### config.mk
export PLATFORM = ihp-sg13g2
export DESIGN_NAME = uart_boot_loader
export DESIGN_NICKNAME = d
export VERILOG_FILES = /design/src/rtl/uart_boot_loader.sv
export SDC_FILE = /design/constraint.sdc
export NUM_CORES = 1
export LEC_CHECK = 0
export BUFFER_PORTS_ARGS = -buffer_cell sg13g2_buf_4
export CORE_MARGIN = 20
export CORE_UTILIZATION = 40
export CTS_BUF_LIST = sg13g2_buf_2
export DETAILED_ROUTE_END_ITERATION = 7
export PLACE_DENSITY = 0.65
export SLEW_MARGIN = 15
export SYNTH_ARGS = -nofsm -noshare
export SYNTH_HDL_FRONTEND = slang
export SYNTH_SLANG_ARGS = --single-unit
### constraint.sdc
create_clock -name clk -period 4.51 [get_ports clk]
set_input_delay 0.451 -clock clk [delete_from_list [all_inputs] [get_ports clk]]
set_output_delay 0.451 -clock clk [all_outputs]
set_load 0.02 [all_outputs]
### src/rtl/uart_boot_loader.sv
// CPU-side UART boot loader: sends sync byte, takes a 4-byte LE size, packs program bytes into LE imem words, then sends ready byte.
// Write pulse lands the cycle after the completing rx strobe; tx_start only while tx_busy=0, followed by a one-cycle guard.
module uart_boot_loader #(
   parameter int unsigned IMEM_ADDR_WIDTH = 15,
   parameter logic [7:0]  SYNC_BYTE       = 8'h99,
   parameter logic [7:0]  READY_BYTE      = 8'hAA
) (
   input  logic                       clk,
   input  logic                       reset_n,
   input  logic [7:0]                 rx_rdata,
   input  logic                       rx_rdata_ready,
   input  logic                       rx_ferr,
   output logic [7:0]                 tx_sdata,
   output logic                       tx_start,
   input  logic                       tx_busy,
   output logic                       imem_we,
   output logic [IMEM_ADDR_WIDTH-1:0] imem_waddr,
   output logic [31:0]                imem_wdata,
   output logic [31:0]                program_size_byte,
   output logic                       boot_done,
   output logic                       size_error
);
   localparam logic [32:0] CAPACITY = 33'd4 << IMEM_ADDR_WIDTH;

   typedef enum logic [2:0] {
      S_SEND_SYNC,
      S_RECV_SIZE,
      S_RECV_PROG,
      S_SEND_READY,
      S_DRAIN_READY,
      S_DONE,
      S_ERROR
   } state_t;

   state_t                     state_q, state_d;
   logic                       guard_q;
   logic [1:0]                 size_cnt_q, size_cnt_d;
   logic [23:0]                size_asm_q, size_asm_d;
   logic [31:0]                size_q, size_d;
   logic [31:0]                byte_cnt_q, byte_cnt_d;
   logic [31:0]                word_q, word_d;
   logic [IMEM_ADDR_WIDTH-1:0] addr_q, addr_d;
   logic [IMEM_ADDR_WIDTH-1:0] waddr_q, waddr_d;
   logic [31:0]                wdata_q, wdata_d;
   logic                       we_q, we_d;

   logic                       tx_go;
   logic [7:0]                 tx_byte;
   logic                       rx_ok, rx_bad;
   logic [31:0]                size_full;
   logic [31:0]                word_merged;
   logic                       last_byte;

   assign rx_ok       = rx_rdata_ready & ~rx_ferr;
   assign rx_bad      = rx_rdata_ready & rx_ferr;
   assign size_full   = {rx_rdata, size_asm_q};
   assign word_merged = word_q | ({24'd0, rx_rdata} << {byte_cnt_q[1:0], 3'b000});
   assign last_byte   = (byte_cnt_q + 32'd1) == size_q;

   always_comb begin
      state_d    = state_q;
      size_cnt_d = size_cnt_q;
      size_asm_d = size_asm_q;
      size_d     = size_q;
      byte_cnt_d = byte_cnt_q;
      word_d     = word_q;
      addr_d     = addr_q;
      waddr_d    = waddr_q;
      wdata_d    = wdata_q;
      we_d       = 1'b0;
      tx_go      = 1'b0;
      tx_byte    = 8'd0;

      case (state_q)
         S_SEND_SYNC: begin
            if (!tx_busy) begin
               tx_go      = 1'b1;
               tx_byte    = SYNC_BYTE;
               state_d    = S_RECV_SIZE;
               size_cnt_d = 2'd0;
               size_asm_d = 24'd0;
               byte_cnt_d = 32'd0;
               word_d     = 32'd0;
               addr_d     = '0;
            end
         end
         S_RECV_SIZE: begin
            if (rx_bad) begin
               state_d = S_ERROR;
            end else if (rx_ok) begin
               size_cnt_d = size_cnt_q + 2'd1;
               if (size_cnt_q == 2'd3) begin
                  size_d = size_full;
                  // Range check happens before any write, so the address can never wrap.
                  if ({1'b0, size_full} > CAPACITY) state_d = S_ERROR;
                  else if (size_full == 32'd0)      state_d = S_SEND_READY;
                  else                              state_d = S_RECV_PROG;
               end else begin
                  size_asm_d = size_asm_q | ({16'd0, rx_rdata} << {size_cnt_q, 3'b000});
               end
            end
         end
         S_RECV_PROG: begin
            if (rx_bad) begin
               state_d = S_ERROR;
            end else if (rx_ok) begin
               byte_cnt_d = byte_cnt_q + 32'd1;
               if (byte_cnt_q[1:0] == 2'd3 || last_byte) begin
                  we_d    = 1'b1;
                  wdata_d = word_merged;
                  waddr_d = addr_q;
                  addr_d  = addr_q + 1'b1;
                  word_d  = 32'd0;
                  if (last_byte) state_d = S_SEND_READY;
               end else begin
                  word_d = word_merged;
               end
            end
         end
         S_SEND_READY: begin
            if (!tx_busy && !guard_q) begin
               tx_go   = 1'b1;
               tx_byte = READY_BYTE;
               state_d = S_DRAIN_READY;
            end
         end
         S_DRAIN_READY: begin
            // Busy rises one cycle late, so the guard cycle's idle reading is not trusted.
            if (!guard_q && !tx_busy) state_d = S_DONE;
         end
         default: ;
      endcase
   end

   always_ff @(posedge clk) begin
      if (!reset_n) begin
         state_q    <= S_SEND_SYNC;
         guard_q    <= 1'b0;
         size_cnt_q <= 2'd0;
         size_asm_q <= 24'd0;
         size_q     <= 32'd0;
         byte_cnt_q <= 32'd0;
         word_q     <= 32'd0;
         addr_q     <= '0;
         waddr_q    <= '0;
         wdata_q    <= 32'd0;
         we_q       <= 1'b0;
      end else begin
         state_q    <= state_d;
         guard_q    <= tx_go;
         size_cnt_q <= size_cnt_d;
         size_asm_q <= size_asm_d;
         size_q     <= size_d;
         byte_cnt_q <= byte_cnt_d;
         word_q     <= word_d;
         addr_q     <= addr_d;
         waddr_q    <= waddr_d;
         wdata_q    <= wdata_d;
         we_q       <= we_d;
      end
   end

   // Gate the combinational TX request so nothing leaks out while reset is held.
   assign tx_start          = reset_n & tx_go;
   assign tx_sdata          = reset_n ? tx_byte : 8'd0;
   assign imem_we           = we_q;
   assign imem_waddr        = waddr_q;
   assign imem_wdata        = wdata_q;
   assign program_size_byte = size_q;
   assign boot_done         = (state_q == S_DONE);
   assign size_error        = (state_q == S_ERROR);

endmodule
==> metrics <==
Hold Crit Depth 3; post-place setup slack 1.27 ns; top post-synthesis cells by area sg13g2_dfrbpq_1 49%, sg13g2_a21oi_1 9.1%, sg13g2_nor2_1 4.2%; wire length of the first global-routing pass between 60000 and 70000 um; number of warnings reported in the yosys synthesis log 1; FMAX 298 MHz; kind of start point of the critical path flip-flop; final wirelength 42100 um; Final Cycle Share 74.5%; number of buffers added for setup after CTS 0; tap cells 0; Least-Margin Pin Slew 0.591 ns; number of I/O pins 104; detail-routed via count per cell 6.04; post-CTS clock slew at the launch and capture registers of the worst setup and hold paths approximately 0.08 ns; amount of wire on Metal3 after detailed routing 19200 um; worst setup margin 1.15 ns; launch instance of the worst min-delay path rx_rdata[6]; final hold violations 0; leading post-synthesis cells by instance count 189 x sg13g2_a21oi_1, 189 x sg13g2_dfrbpq_1, 109 x sg13g2_nor2_1; root buffer cell sg13g2_buf_2; Post-DP HPWL ~32000 um; Worst Clk Skew 0.0224 ns; minimum period implied by the final worst setup slack 3.36 ns; Max IR drop VDD 3.21 mV; initial antenna violation count 0; Tot GR Track Use 8.46%; number of global-route vias before repair roughly 9500; detailed-route via count 9279; clock buffer count from CTS 49; share of the core filled with cells in the final layout 47.3%; initial standard-cell utilization of the core 41.2%; data arrival time at the worst-slack endpoint 3.69 ns; post-detailed-route count of antenna-violating nets 0; capture endpoint of the worst hold path program_size_byte[30]; endpoints failing setup 0; largest net degree at the start of global routing 17; # hold bufs at CTS 0; worst min-delay path class input port to flip-flop; fraction of final layout cells sized beyond drive strength 1 10.0%; Core Footprint roughly 46000 um2; R2R Path End imem_wdata[1]; Mapped Avg Cell Area 15.6 um2; wire length on Metal2 21600 um; number of fill cells 2767; Overflow after GRT 0; number of nets in the finished design between 1500 and 2000; Cell Pwr Density 156 nW/um2; number of instances in the placed design 1484; final count of pins violating max slew 0; H-tree Lvls 5; Sink Count 189; count of standard-cell rows 56; total iterations of the first detailed-routing run 5; Die Outline Area roughly 66000 um2; kind of critical path flip-flop to flip-flop; Maximum Capacitance Violations 0; die extent in y 257 um; iteration-0 DRC count of the detailed router 501; Resize count post-CTS 0; pins over their fanout limit 1; Slew HR 76.4%; routed wl Metal4 around 1300 um; area of the mapped netlist about 19000 um2; status finished, violations left; floorplan die width 257 um; post-route insts no fill 1536; average detailed-routed wire length per instance approximately 27 um; maximum buffer depth of the clock tree 3; clock tree from TritonCTS done; violations in the final reports fanout limit; predominant post-synthesis flop cell sg13g2_dfrbpq_1; synthesized netlist cell count between 1000 and 1500; startpoint of the worst-slack reg-to-reg timing path byte_cnt_q[5]; clock latency reported for the late side of the worst-skew pair 0.46 ns; TNS Setup 0 ns; Area growth syn-to-layout 15.0%; sum of internal, switching and leakage power 3.39 mW; library cell occupying the most area in the post-synthesis netlist sg13g2_dfrbpq_1; static power due to leakage 1590 nW; highest net fanout along the worst path 8; total inserted antenna cells 0; setup repair after global routing missed its margin no; cell depth of the worst flop-to-flop path 14; R2R setup slack 1.15 ns; number of buffers inserted by port buffering 101; critical path capture point type flip-flop; DRC violation count after routing 0; number of distinct library cell variants in the gate-level netlist after synthesis 34; share of the yosys chip area belonging to registers 49.0%; synthesized flop and latch total ~190; Final GP Congestion around 0.51; Req. time, crit path 4.84 ns; Synth top area share 49.0%
[stage by stage]
step	hold WS, ns	area [um2]
after floorplan	0.262	20300
after global placement	0.272	21300
after detailed placement	0.274	21300
after CTS	0.174	21700
after global routing	0.126	21700
final	0.205	21700
[layout by cell type, fill, tap and decap left out, types with 51 or more instances in the layout]
cell type	synthesis	routed
sg13g2_a21oi_1	189	189
sg13g2_and2_1	51	51
sg13g2_buf_1	102	115
sg13g2_buf_4	10	101
sg13g2_dfrbpq_1	189	189
sg13g2_nand2_1	67	67
sg13g2_nand3_1	55	55
sg13g2_nor2_1	109	109
sg13g2_nor3_1	71	71
sg13g2_o21ai_1	63	63
sg13g2_tiehi	1	189
[layout make-up]
class,instances,area [um2],area share (%)
Timing Repair Buffer,216,2300,10.6
Sequential cell,189,9260,42.6
Clock inverter,3,16.3,0.0751
Tie cell,191,1390,6.38
Clock buffer,49,445,2.04
Inverter,28,152,0.701
Multi-Input combinational cell,860,8180,37.6
[worst max-delay path, cell delays in order, from the launching register on]
cell	delay [ns]
sg13g2_dfrbpq_1	0.26
sg13g2_nand4_1	0.43
sg13g2_nor3_2	0.26
sg13g2_buf_1	0.16
sg13g2_buf_1	0.16
sg13g2_nand3_1	0.18
sg13g2_mux2_1	0.18
sg13g2_nand3_1	0.10
sg13g2_nor4_2	0.33
sg13g2_a21oi_1	0.36
sg13g2_buf_1	0.19
sg13g2_buf_1	0.17
sg13g2_buf_1	0.19
sg13g2_nor4_1	0.20
sg13g2_nor3_1	0.07
[sequential cells by signal, indices dropped and copies added, names as in the netlist]
name               cells
word_q                32
size_cnt_q             2
size_asm_q            24
byte_cnt_q            32
addr_q                15
program_size_byte     32
imem_waddr            15
imem_wdata            32
imem_we                1
state_q                3
guard_q                1
[cells by family (layout without fill, tap and decap cells)]
| logic type | Yosys count | count (layout) | share of synthesized area (%) |
|---|---|---|---|
| buffers and inverters | 161 | 296 | 7.65 |
| other | 2 | 191 | 0.0768 |
| AOI/OAI and AO/OA | 288 | 288 | 14.5 |
| xor gates and xnor gates | 32 | 32 | 2.46 |
| and+or+nand+nor | 531 | 531 | 25.4 |
| muxes | 9 | 9 | 0.864 |
| DFF | 189 | 189 | 49.0 |
[power by group]
part | switching, mW | internal (mW)
Clock | 0.396 | 0.218
Combinational | 0.302 | 0.128
Sequential | 0.0298 | 2.31
Total | 0.728 | 2.66
[per-layer routing]
metal / track usage (%) / vias up / part of all wire [%]
Metal5: 0 / - / 0.031
Metal4: 0.0724 / 2 / 3.0
Metal3: 13.8 / 229 / 46
Metal2: 20.7 / 4263 / 51
Metal1: - / 4785 / -
[worst max-delay path by stage]
stage	from	to	slack (ns)	depth (start not counted)
floorplan	byte_cnt_q[5]	word_q[24]	2.44	15
global placement	byte_cnt_q[5]	imem_wdata[6]	1.46	14
detailed placement	byte_cnt_q[5]	imem_wdata[1]	1.27	14
CTS	byte_cnt_q[5]	imem_wdata[1]	1.24	14
global route	byte_cnt_q[5]	imem_wdata[1]	0.91	14
finish	byte_cnt_q[5]	imem_wdata[1]	1.15	14
Power figures use the tool's default switching activity.
